<file path="src/rtl/sp1_ram_arb.sv">
// rtl/sp1_ram_arb.sv - two-port round-robin arbiter/sequencer with clear sweep for a 64x32 single-port RAM
module sp1_ram_arb #(
    parameter int AW = 6,
    parameter int DW = 32,
    parameter logic [DW-1:0] CLR_VAL = '0
) (
    input  logic          clk,
    input  logic          rst,
    output logic          busy,
    input  logic          m0_req,
    input  logic          m0_we,
    input  logic [AW-1:0] m0_adr,
    input  logic [DW-1:0] m0_din,
    output logic          m0_gnt,
    output logic          m0_rvalid,
    output logic [DW-1:0] m0_rdata,
    input  logic          m1_req,
    input  logic          m1_we,
    input  logic [AW-1:0] m1_adr,
    input  logic [DW-1:0] m1_din,
    output logic          m1_gnt,
    output logic          m1_rvalid,
    output logic [DW-1:0] m1_rdata,
    output logic          ram_cs,
    output logic          ram_we,
    output logic [AW-1:0] ram_adr,
    output logic [DW-1:0] ram_din,
    input  logic [DW-1:0] ram_dout
);

    typedef enum logic {CLEAR, RUN} state_t;

    localparam logic [AW-1:0] LAST_ADR = '1;
    localparam logic [AW-1:0] ONE      = {{(AW-1){1'b0}}, 1'b1};

    state_t        state_q, state_d;
    logic [AW-1:0] cnt;
    logic          last;
    logic          p1_v, p1_id, p2_v, p2_id;
    logic          sel_we;
    logic [AW-1:0] sel_adr;
    logic [DW-1:0] sel_din;

    always_ff @(posedge clk) begin
        if (!rst) state_q <= CLEAR;
        else      state_q <= state_d;
    end

    // last = 1 means requester 1 was granted most recently, so requester 0 wins a tie
    always_comb begin
        state_d = state_q;
        m0_gnt  = 1'b0;
        m1_gnt  = 1'b0;
        case (state_q)
            CLEAR: if (cnt == LAST_ADR) state_d = RUN;
            RUN: begin
                if (rst) begin
                    if (m0_req && m1_req) begin
                        m0_gnt = last;
                        m1_gnt = !last;
                    end else begin
                        m0_gnt = m0_req;
                        m1_gnt = m1_req;
                    end
                end
            end
            default: state_d = CLEAR;
        endcase
    end

    assign sel_we  = m1_gnt ? m1_we  : m0_we;
    assign sel_adr = m1_gnt ? m1_adr : m0_adr;
    assign sel_din = m1_gnt ? m1_din : m0_din;

    always_ff @(posedge clk) begin
        if (!rst) begin
            cnt     <= '0;
            last    <= 1'b1;
            ram_cs  <= 1'b0;
            ram_we  <= 1'b0;
            ram_adr <= '0;
            ram_din <= '0;
            p1_v    <= 1'b0;
            p1_id   <= 1'b0;
            p2_v    <= 1'b0;
            p2_id   <= 1'b0;
        end else begin
            p1_v  <= 1'b0;
            p2_v  <= p1_v;
            p2_id <= p1_id;
            if (state_q == CLEAR) begin
                ram_cs  <= 1'b1;
                ram_we  <= 1'b1;
                ram_adr <= cnt;
                ram_din <= CLR_VAL;
                cnt     <= cnt + ONE;
            end else if (m0_gnt || m1_gnt) begin
                ram_cs  <= 1'b1;
                ram_we  <= sel_we;
                ram_adr <= sel_adr;
                ram_din <= sel_din;
                last    <= m1_gnt;
                p1_v    <= !sel_we;
                p1_id   <= m1_gnt;
            end else begin
                ram_cs <= 1'b0;
                ram_we <= 1'b0;
            end
        end
    end

    assign busy      = !rst || (state_q == CLEAR);
    assign m0_rvalid = p2_v && !p2_id;
    assign m1_rvalid = p2_v && p2_id;
    assign m0_rdata  = ram_dout;
    assign m1_rdata  = ram_dout;

endmodule

</file>
<file path="config.mk">
export PLATFORM = asap7
export DESIGN_NAME = sp1_ram_arb
export DESIGN_NICKNAME = d
export VERILOG_FILES = /design/src/rtl/sp1_ram_arb.sv
export SDC_FILE = /design/constraint.sdc
export NUM_CORES = 1
export LEC_CHECK = 0
export BUFFER_PORTS_ARGS = -buffer_cell BUFx2_ASAP7_75t_R
export CORE_MARGIN = 1
export CORE_UTILIZATION = 41
export CORNER = TC
export DETAILED_ROUTE_END_ITERATION = 7
export GPL_ROUTABILITY_DRIVEN = 0
export MAX_ROUTING_LAYER = M5
export PLACE_DENSITY = 0.91
export SLEW_MARGIN = 20
export SYNTH_ARGS = -nofsm -noshare
export SYNTH_HDL_FRONTEND = slang
export SYNTH_SLANG_ARGS = --single-unit
</file>
<file path="constraint.sdc">
# times in ps, capacitances in fF
create_clock -name clk -period 245 [get_ports clk]
set_input_delay 12.25 -clock clk [delete_from_list [all_inputs] [get_ports clk]]
set_output_delay 12.25 -clock clk [all_outputs]
set_load 1 [all_outputs]
</file>
<file path="asap7_excerpts/config.mk">
# From asap7/config.mk (excerpt)
# The design's config.mk overrides what is set with ?=.
export DONT_USE_CELLS          = *x1p*_ASAP7* *xp*_ASAP7*
export DONT_USE_CELLS          += SDF* ICG*
export IO_PLACER_H             ?= M4
export IO_PLACER_V             ?= M5
export MIN_ROUTING_LAYER       ?= M2
export MIN_CLK_ROUTING_LAYER   ?= M4
export MAX_ROUTING_LAYER       ?= M7
</file>
<file path="asap7_excerpts/tech.lef">
# From asap7/lef/asap7_tech_1x_201209.lef (excerpt)
LAYER M1
  TYPE ROUTING ;
  DIRECTION VERTICAL ;
  PITCH 0.036 ;
  WIDTH 0.018 ;
END M1
LAYER M2
  TYPE ROUTING ;
  DIRECTION HORIZONTAL ;
  WIDTH 0.018 ;
  PITCH 0.045 0.036 ;
END M2
LAYER M3
  TYPE ROUTING ;
  DIRECTION VERTICAL ;
  PITCH 0.036 ;
  WIDTH 0.018 ;
END M3
LAYER M4
  TYPE ROUTING ;
  DIRECTION HORIZONTAL ;
  PITCH 0.048 ;
  WIDTH 0.024 ;
END M4
LAYER M5
  TYPE ROUTING ;
  DIRECTION VERTICAL ;
  PITCH 0.048 ;
  WIDTH 0.024 ;
END M5
LAYER M6
  TYPE ROUTING ;
  DIRECTION HORIZONTAL ;
  PITCH 0.064 ;
  WIDTH 0.032 ;
END M6
LAYER M7
  TYPE ROUTING ;
  DIRECTION VERTICAL ;
  PITCH 0.064 ;
  WIDTH 0.032 ;
  TYPE ROUTING ;
  DIRECTION VERTICAL ;
END M7
# From asap7/lef/asap7sc7p5t_28_R_1x_220121a.lef (excerpt)
SITE asap7sc7p5t
  CLASS CORE ;
  SIZE 0.054 BY 0.270 ;
END asap7sc7p5t
</file>
<file path="asap7_excerpts/setRC.tcl">
# From asap7/setRC.tcl (excerpt)
# kohm/um and fF/um, for estimates until the routed wires are extracted.
set_layer_rc -layer M2 -resistance 4.62311E-02 -capacitance 1.84542E-01
set_layer_rc -layer M3 -resistance 3.63251E-02 -capacitance 1.53955E-01
set_layer_rc -layer M4 -resistance 2.03083E-02 -capacitance 1.89434E-01
set_layer_rc -layer M5 -resistance 1.93005E-02 -capacitance 1.71593E-01
set_layer_rc -layer M6 -resistance 1.18619E-02 -capacitance 1.76146E-01
set_layer_rc -layer M7 -resistance 1.25311E-02 -capacitance 1.47030E-01
set_wire_rc -signal -resistance 3.23151E-02 -capacitance 1.73323E-01
set_wire_rc -clock -resistance 5.13971E-02 -capacitance 1.44549E-01
</file>
<file path="asap7_excerpts/cells.lib">
/* An excerpt, not the whole library; the values are those that the flow read. Cells: for some kinds
   of gate, the type with the most total area after synthesis. It also covers part of the worst
   setup path after synthesis. Some of that path's arcs have their delay table, with only the index
   points near the path's slews and loads. All files have the units and conditions of the first.
   Everything else is left out. */
/* asap7/lib/NLDM/asap7sc7p5t_INVBUF_RVT_TT_nldm_220122.lib.gz */
library (asap7sc7p5t_INVBUF_RVT_TT_nldm_211120) {
  delay_model : table_lookup;
  capacitive_load_unit (1,ff);
  leakage_power_unit : "1pW";
  time_unit : "1ps";
  voltage_unit : "1V";
  input_threshold_pct_fall : 50;
  input_threshold_pct_rise : 50;
  nom_temperature : 25;
  nom_voltage : 0.7;
  output_threshold_pct_fall : 50;
  output_threshold_pct_rise : 50;
  slew_lower_threshold_pct_fall : 10;
  slew_lower_threshold_pct_rise : 10;
  slew_upper_threshold_pct_fall : 90;
  slew_upper_threshold_pct_rise : 90;
  operating_conditions (PVT_0P7V_25C) {
    process : 1;
    temperature : 25;
    voltage : 0.7;
  }
  lu_table_template (delay_template_7x7_x1) {
    variable_1 : input_net_transition;
    variable_2 : total_output_net_capacitance;
  }
  cell (BUFx12f_ASAP7_75t_R) {
    area : 0.26244;
    pin (Y) {
      direction : output;
      function : "A";
      max_capacitance : 368.64;
      timing () {
        related_pin : "A";
        timing_sense : positive_unate;
        timing_type : combinational;
        cell_rise (delay_template_7x7_x1) {
          index_1 ("20, 40");
          index_2 ("11.52, 23.04");
          values ( \
            "22.7676, 27.2723", \
            "27.7024, 32.2982" \
          );
        }
      }
    }
    pin (A) {
      direction : input;
      capacitance : 2.34288;
    }
  }
  cell (BUFx2_ASAP7_75t_R) {
    area : 0.0729;
    leakage_power () {
      value : 136.426;
    }
    pin (Y) {
      direction : output;
      function : "A";
      max_capacitance : 92.16;
    }
    pin (A) {
      direction : input;
      capacitance : 0.534279;
    }
  }
  cell (INVx5_ASAP7_75t_R) {
    area : 0.10206;
    pin (Y) {
      direction : output;
      function : "!A";
      max_capacitance : 184.32;
      timing () {
        related_pin : "A";
        timing_sense : negative_unate;
        timing_type : combinational;
        cell_fall (delay_template_7x7_x1) {
          index_1 ("20, 40, 80");
          index_2 ("2.88, 5.76");
          values ( \
            "8.99907, 11.9048", \
            "11.7272, 15.7942", \
            "15.1485, 20.7386" \
          );
        }
      }
    }
    pin (A) {
      direction : input;
      capacitance : 2.90749;
    }
  }
  cell (INVx8_ASAP7_75t_R) {
    area : 0.1458;
    pin (Y) {
      direction : output;
      function : "!A";
      max_capacitance : 368.64;
      timing () {
        related_pin : "A";
        timing_sense : negative_unate;
        timing_type : combinational;
        cell_fall (delay_template_7x7_x1) {
          index_1 ("10, 20, 40");
          index_2 ("5.76, 11.52");
          values ( \
            "7.63751, 10.2272", \
            "9.94705, 13.3265", \
            "12.9758, 17.6664" \
          );
        }
      }
    }
    pin (A) {
      direction : input;
      capacitance : 4.61057;
    }
  }
}
/* asap7/lib/NLDM/asap7sc7p5t_OA_RVT_TT_nldm_211120.lib.gz */
library (asap7sc7p5t_OA_RVT_TT_nldm_211120) {
  lu_table_template (delay_template_7x7_x1) {
    variable_1 : input_net_transition;
    variable_2 : total_output_net_capacitance;
  }
  cell (OA211x2_ASAP7_75t_R) {
    area : 0.11664;
    leakage_power () {
      value : 158.446;
    }
    pin (Y) {
      direction : output;
      function : "(A1 * B * C) + (A2 * B * C)";
      max_capacitance : 92.16;
      timing () {
        related_pin : "A1";
        timing_sense : positive_unate;
        timing_type : combinational;
        cell_fall (delay_template_7x7_x1) {
          index_1 ("10, 20");
          index_2 ("1.44, 2.88");
          values ( \
            "32.9037, 36.8356", \
            "35.2463, 39.199" \
          );
        }
      }
    }
    pin (A1) {
      direction : input;
      capacitance : 0.488092;
    }
    pin (A2) {
      direction : input;
      capacitance : 0.516908;
    }
    pin (B) {
      direction : input;
      capacitance : 0.393812;
    }
    pin (C) {
      direction : input;
      capacitance : 0.404454;
    }
  }
}
/* asap7/lib/NLDM/asap7sc7p5t_SEQ_RVT_TT_nldm_220123.lib */
library (asap7sc7p5t_SEQ_RVT_TT_nldm_220123) {
  lu_table_template (delay_template_7x7) {
    variable_1 : input_net_transition;
    variable_2 : total_output_net_capacitance;
  }
  cell (DFFHQNx1_ASAP7_75t_R) {
    area : 0.2916;
    leakage_power () {
      value : 229.737;
    }
    pin (QN) {
      direction : output;
      function : "IQN";
      max_capacitance : 46.08;
      timing () {
        related_pin : "CLK";
        timing_sense : non_unate;
        timing_type : rising_edge;
        cell_rise (delay_template_7x7) {
          index_1 ("5, 10, 20");
          index_2 ("1.44, 2.88");
          values ( \
            "51.7585, 59.6949", \
            "53.4897, 61.4278", \
            "56.7494, 64.6866" \
          );
        }
      }
    }
    pin (CLK) {
      direction : input;
      capacitance : 0.474736;
    }
    pin (D) {
      direction : input;
      capacitance : 0.558822;
    }
    ff (IQN,IQNN) {
      clocked_on : "CLK";
      next_state : "!D";
    }
  }
}
/* asap7/lib/NLDM/asap7sc7p5t_SIMPLE_RVT_TT_nldm_211120.lib.gz */
library (asap7sc7p5t_SIMPLE_RVT_TT_nldm_211120) {
  lu_table_template (delay_template_7x7_x1) {
    variable_1 : input_net_transition;
    variable_2 : total_output_net_capacitance;
  }
  cell (NAND2x2_ASAP7_75t_R) {
    area : 0.1458;
    pin (Y) {
      direction : output;
      function : "(!A) + (!B)";
      max_capacitance : 92.16;
      timing () {
        related_pin : "B";
        timing_sense : negative_unate;
        timing_type : combinational;
        cell_rise (delay_template_7x7_x1) {
          index_1 ("5, 10, 20");
          index_2 ("5.76, 11.52, 23.04");
          values ( \
            "17.5814, 29.141, 52.0179", \
            "19.2224, 30.8196, 53.7091", \
            "22.8014, 34.3481, 57.3793" \
          );
        }
      }
    }
    pin (A) {
      direction : input;
      capacitance : 1.92205;
    }
    pin (B) {
      direction : input;
      capacitance : 2.03952;
    }
  }
}
</file>
======== Word level (Yosys, flattened, before mapping) ========
Index checks and enable logic that the tools add are counted.
storage, ports and cells
  register bits after elaboration ......... 52
  input port bits ......................... 114
  output and inout port bits .............. 109
  logic and storage cells ................. 44
operators by class
  add/sub/neg operators ................... 1
  eq/ne operators ......................... 2
  multiplexer cells ....................... 17
  bitwise logic cells ..................... 1
  reduce and logical (&&, ||, !) cells .... 12
operators with widths
  cell                                                    count
  2-to-1 mux 32 bit                                       1
  2-to-1 mux 6 bit                                        3
  2-to-1 mux 1 bit                                        13
  adder 6 x 1 -> 6 bit (second input constant)            1
  equality test 6 bit (second input constant)             1
  logical NOT 1 bit                                       4
  AND reduction 2 bit                                     2
  logical AND 1 bit                                       3
  AND reduction 3 bit                                     1
  logical OR 1 bit                                        2
  inequality test 2 x 1 -> 1 bit (second input constant)  1
  inverter 1 bit                                          1

======== Depth between registers and ports, before layout ========
  word-level depth ........................ 7
  depth in mapped cells ................... 8
  mapped depth without buffers ............ 5

======== Least setup slack after synthesis ========
No wires, ideal clock.
  path type ............................... reg2reg
  from .................................... register state_q
  to ...................................... register ram_din[23]
  setup time .............................. 6.8 ps
  arrival time ............................ 243.8 ps
  data required time ...................... 238.2 ps
  path slack .............................. -5.5 ps
  cell stages (with the launch flop) ...... 9
  path buffers ............................ 3
  clock period less this slack ............ 250.5 ps
  cells stage by stage .................... DFFHQNx1 BUFx12f INVx8 OA211x2 BUFx6f NAND2x2 INVx5 BUFx6f OA211x2
between the ends
  longest elaborated chain between the ends .. 2
  elaborated cells between the ends (all ways) .. 5
  classes of those cells .................. 3 x mux; 2 x reduce/logical
ends and longest elaborated chain
  item                                                   line    text
  start, declared                                        36      state_t state_q, state_d;
  start signal, assigned                                 46      else state_q <= state_d;
  2-to-1 mux 1 bit (*)                                   54      case (state_q)
  via m1_gnt                                             21      output logic m1_gnt,
  2-to-1 mux 32 bit or logical OR 1 bit (tied branches)  73, 97
  end signal, assigned                                   101     ram_din <= sel_din;
  end, declared                                          27      output logic [DW-1:0] ram_din,
The timed path passes the listed nets; every way through them passes the cells marked *.
A chain may end at the register's enable or synchronous reset.

======== Worst setup path in the final report ========
  from .................................... register state_q
  to ...................................... register ram_din[21]
between the ends
  longest elaborated chain between the ends .. 2
  elaborated cells between the ends (all ways) .. 5
  classes of those cells .................. 3 x mux; 2 x reduce/logical
ends and longest elaborated chain
  item                                                   line
  2-to-1 mux 1 bit                                       54
  2-to-1 mux 32 bit or logical OR 1 bit (tied branches)  73, 97
Parallel ways exist; a longest one is shown, timed or not.

======== Use of the excerpt's cells after synthesis ========
instances and area
  library cell      count  area (sq um)
  DFFHQNx1          52     15.163
  BUFx2             87     6.342
  OA211x2           35     4.082
  BUFx12f           1      0.262
  INVx8             1      0.146
  NAND2x2           1      0.146
  INVx5             1      0.102
  other types (21)  217    19.785
  all cells         395    46.029

======== Cell delays on the worst setup path before layout ========
No wires, ideal clock.
launch
  path type ............................... reg2reg
  launch clock arrival .................... 0.0 ps
arc by arc
  library cell  arc        edges         input slew (ps)  output load (fF)  arc delay (ps)
  DFFHQNx1      CLK to QN  rise to rise  0.0              2.34              55.0
  BUFx12f       A to Y     rise to rise  32.6             11.55             25.9
  INVx8         A to Y     rise to fall  14.6             6.23              8.9
  OA211x2       C to Y     fall to fall  9.4              1.20              37.8
  BUFx6f        A to Y     fall to fall  14.8             5.28              21.3
  NAND2x2       B to Y     fall to rise  10.8             8.76              25.5
  INVx5         A to Y     rise to fall  45.3             5.56              16.2
  BUFx6f        A to Y     fall to fall  17.8             5.48              22.5
  OA211x2       A1 to Y    fall to fall  11.0             0.56              30.7
end of the path
  arrival time ............................ 243.8 ps
  data required time ...................... 238.2 ps
  path slack .............................. -5.5 ps

==> results.ini <==
[pwr]
combPwrFrac = 0.156
p_int_w = 0.000325
ir_drop_mv = 3.37
pwr_density_cell_nw_per_um2 = 7180
power_leakage_nw = 63.6
share_seq_of_total_power = 0.570
p_sw_frac = 0.266
p_switching_w = 0.000118
p_clk_frac = 0.274

[timing]
relSlewSlack = 0.782
clock.fmax_ghz = 3.86
rsz0062_at_grt = yes
finClkSkew_ps = 7.77
setup_slack_ps = -14.3
hold_viol = 0
slew_violations = 0
finalCritPeriodShare = 1.06
hold_slack_ps = 3.76
worst_pin_slew_ps = 69.7
post-route-min-period_ps = 259
finalSetupViolCount = 40
setup_tns_ps = -378

[floorplanning]
die_area_um2 = 159
initial_core_util = 0.426
die_h_um = 12.6
core_area_um2 = 108
rows = 38
io_pins = 223
die_w_um = 12.6

[critical_path]
arrival_ps = 322
cp.required_ps = 308
start_kind = flop
crit_type = flop to flop
crit_fanout = 20
r2r_setup_slack_ps = -14
cp-end-kind = flop

[clocking]
tritoncts = done
cts_max_level = 2
cts.sinks = 52
cts.reportedPaths.clkPinSlew_ps = 56
cts.path.max_buffers = 2
cts-root-buf = BUFx2
clk-insertion-delay-late_ps = 61
numCtsBuffers = 5

[global_routing]
grt_max_degree = 40
first_global_vias = 4077
grt_pass1_wl_mm = 1.87
grt_overflow = 0
grt_usage = 0.115

[route]
wl_m2_um = 437
drc_errors = 0
wl_m4_um = 116
drt_first_iter_violations = 48
drtPass1Iterations = 2
wl_per_cell_um = 1.92
final_antenna_net_count = 0
via_count = 4042
vias_per_cell = 6.36
finalWirelength_mm = 1.22
wl_m3_um = 581

[place]
port-buffer-count = 126
dpl.cell_count = 522
place_area_um2 = 52.0
dp_hpwl_um = 774

[yosys]
ys_types = 28
synth_top_cell_by_area = DFFHQNx1
yosysMostFrequentCell = BUFx2
yosys.area.top_type_share = 0.329
syn_area_um2 = 46.0
yosys_warnings = 1
ys_top_cells_by_area = DFFHQNx1, BUFx2, OA211x2
synthArstFlopShare = 0
netlist_instances = 395
ys_ff_latch = 52
yosys-top-cells-count = BUFx2, DFFHQNx1, INVx1, OR3x1, OA211x2
syn_nets = 509
syn_avg_cell_area_um2 = 0.117
ys_seq_area_frac = 0.329
synthFlopType = DFFHQNx1

[finish]
layoutNonFillerInstCount = 636
antenna_cells = 0
nFillCells = 499
syn2layout_area_growth_pct = 34.1
drive_gt1_frac = 0.625
final_cell_area_um2 = 61.7
nets = 673

[status]
violations = negative setup slack
status = complete, but fails checks

[flow_run]
drv_cap = 0

[hold_path]
min_path_type = input port to flop

==> layout by cell type (no fill, tap or decap), drive strengths merged, types with 6 or more instances in the layout <==
| cell type | synthesis | routed |
|---|---|---|
| INV | 47 | 50 |
| NAND2 | 9 | 9 |
| AO211 | 6 | 7 |
| AOI21 | 33 | 33 |
| OA211 | 35 | 35 |
| BUF | 92 | 252 |
| OR3 | 36 | 36 |
| OA21 | 6 | 6 |
| DFFHQN | 52 | 52 |
| OR2 | 34 | 34 |
| AND3 | 20 | 20 |
==> final cells by class <==
class	instances	area, um^2	area share
timing repair buffer	247	19.3	0.313
timing repair inverter	1	0.102	0.00165
inverter	47	2.25	0.0364
clock buffer	5	0.365	0.00591
tap	76	2.22	0.0359
multi-input combinational	205	21.8	0.353
clock inverter	3	0.525	0.00851
sequential	52	15.2	0.246
==> worst paths after layout <==
check,endpoint,depth (start not counted),from
max,ram_din[21],5,state_q
min,ram_adr[3],4,rst
max reg2reg,ram_din[21],5,state_q
min reg2reg,p2_v,1,p1_v
==> timing repair <==
item,CTS,global route
endpoints found under the setup margin,35,42
cloned,2,3
hold buffers,94,0
endpoints found under the hold margin,46,0
setup buffers,6,1
pin swaps,2,4
resized for setup,10,14
==> through the flow <==
stage          worst slack [ps]  power, W  utilization
2_1_floorplan             -3.67  0.000298            -
3_3_place_gp               1.98  0.000306        0.482
3_5_place_dp              -1.58  0.000307        0.482
4_1_cts                   -12.4  0.000444        0.563
5_1_grt                   -21.5  0.000454        0.571
6_report                  -14.3  0.000443        0.571
==> sequential cells by signal, indices dropped and copies added (netlist names) <==
name	flops
p1_id	1
ram_we	1
p1_v	1
ram_din	32
state_q	1
last	1
ram_cs	1
p2_v	1
cnt	6
ram_adr	6
p2_id	1
==> logic make-up after synthesis <==
group,synth area share
xor+xnor,0.00697
flops,0.329
simple gates,0.212
buf+inv,0.205
compound gates,0.247
==> metal layers <==
| layer | part of all wire | vias to the layer above | GRT usage |
|---|---|---|---|
| M7 | 0 | - | - |
| M6 | 0 | 0 | - |
| M5 | 0.067 | 0 | 0.0364 |
| M4 | 0.095 | 167 | 0.0306 |
| M3 | 0.48 | 283 | 0.186 |
| M2 | 0.36 | 2014 | 0.175 |
| M1 | - | 1578 | - |
==> critical path, stage by stage, from the launching register on <==
cell and delay [ps]:
DFFHQNx2 85, BUFx3 32, OR3x2 46, BUFx10 34
OR2x2 27, OA211x2 31
==> power groups by stage <==
| stage | sequential (W) | combinational (W) | clock [W] |
|---|---|---|---|
| floorplan | 0.000264 | 0.0000339 | 0 |
| global placement | 0.000264 | 0.0000424 | 0 |
| detailed placement | 0.000264 | 0.0000428 | 0 |
| CTS | 0.000253 | 0.0000678 | 0.000124 |
| global route | 0.000253 | 0.0000723 | 0.000129 |
| finish | 0.000253 | 0.0000693 | 0.000121 |
Power figures use the tool's default switching activity.
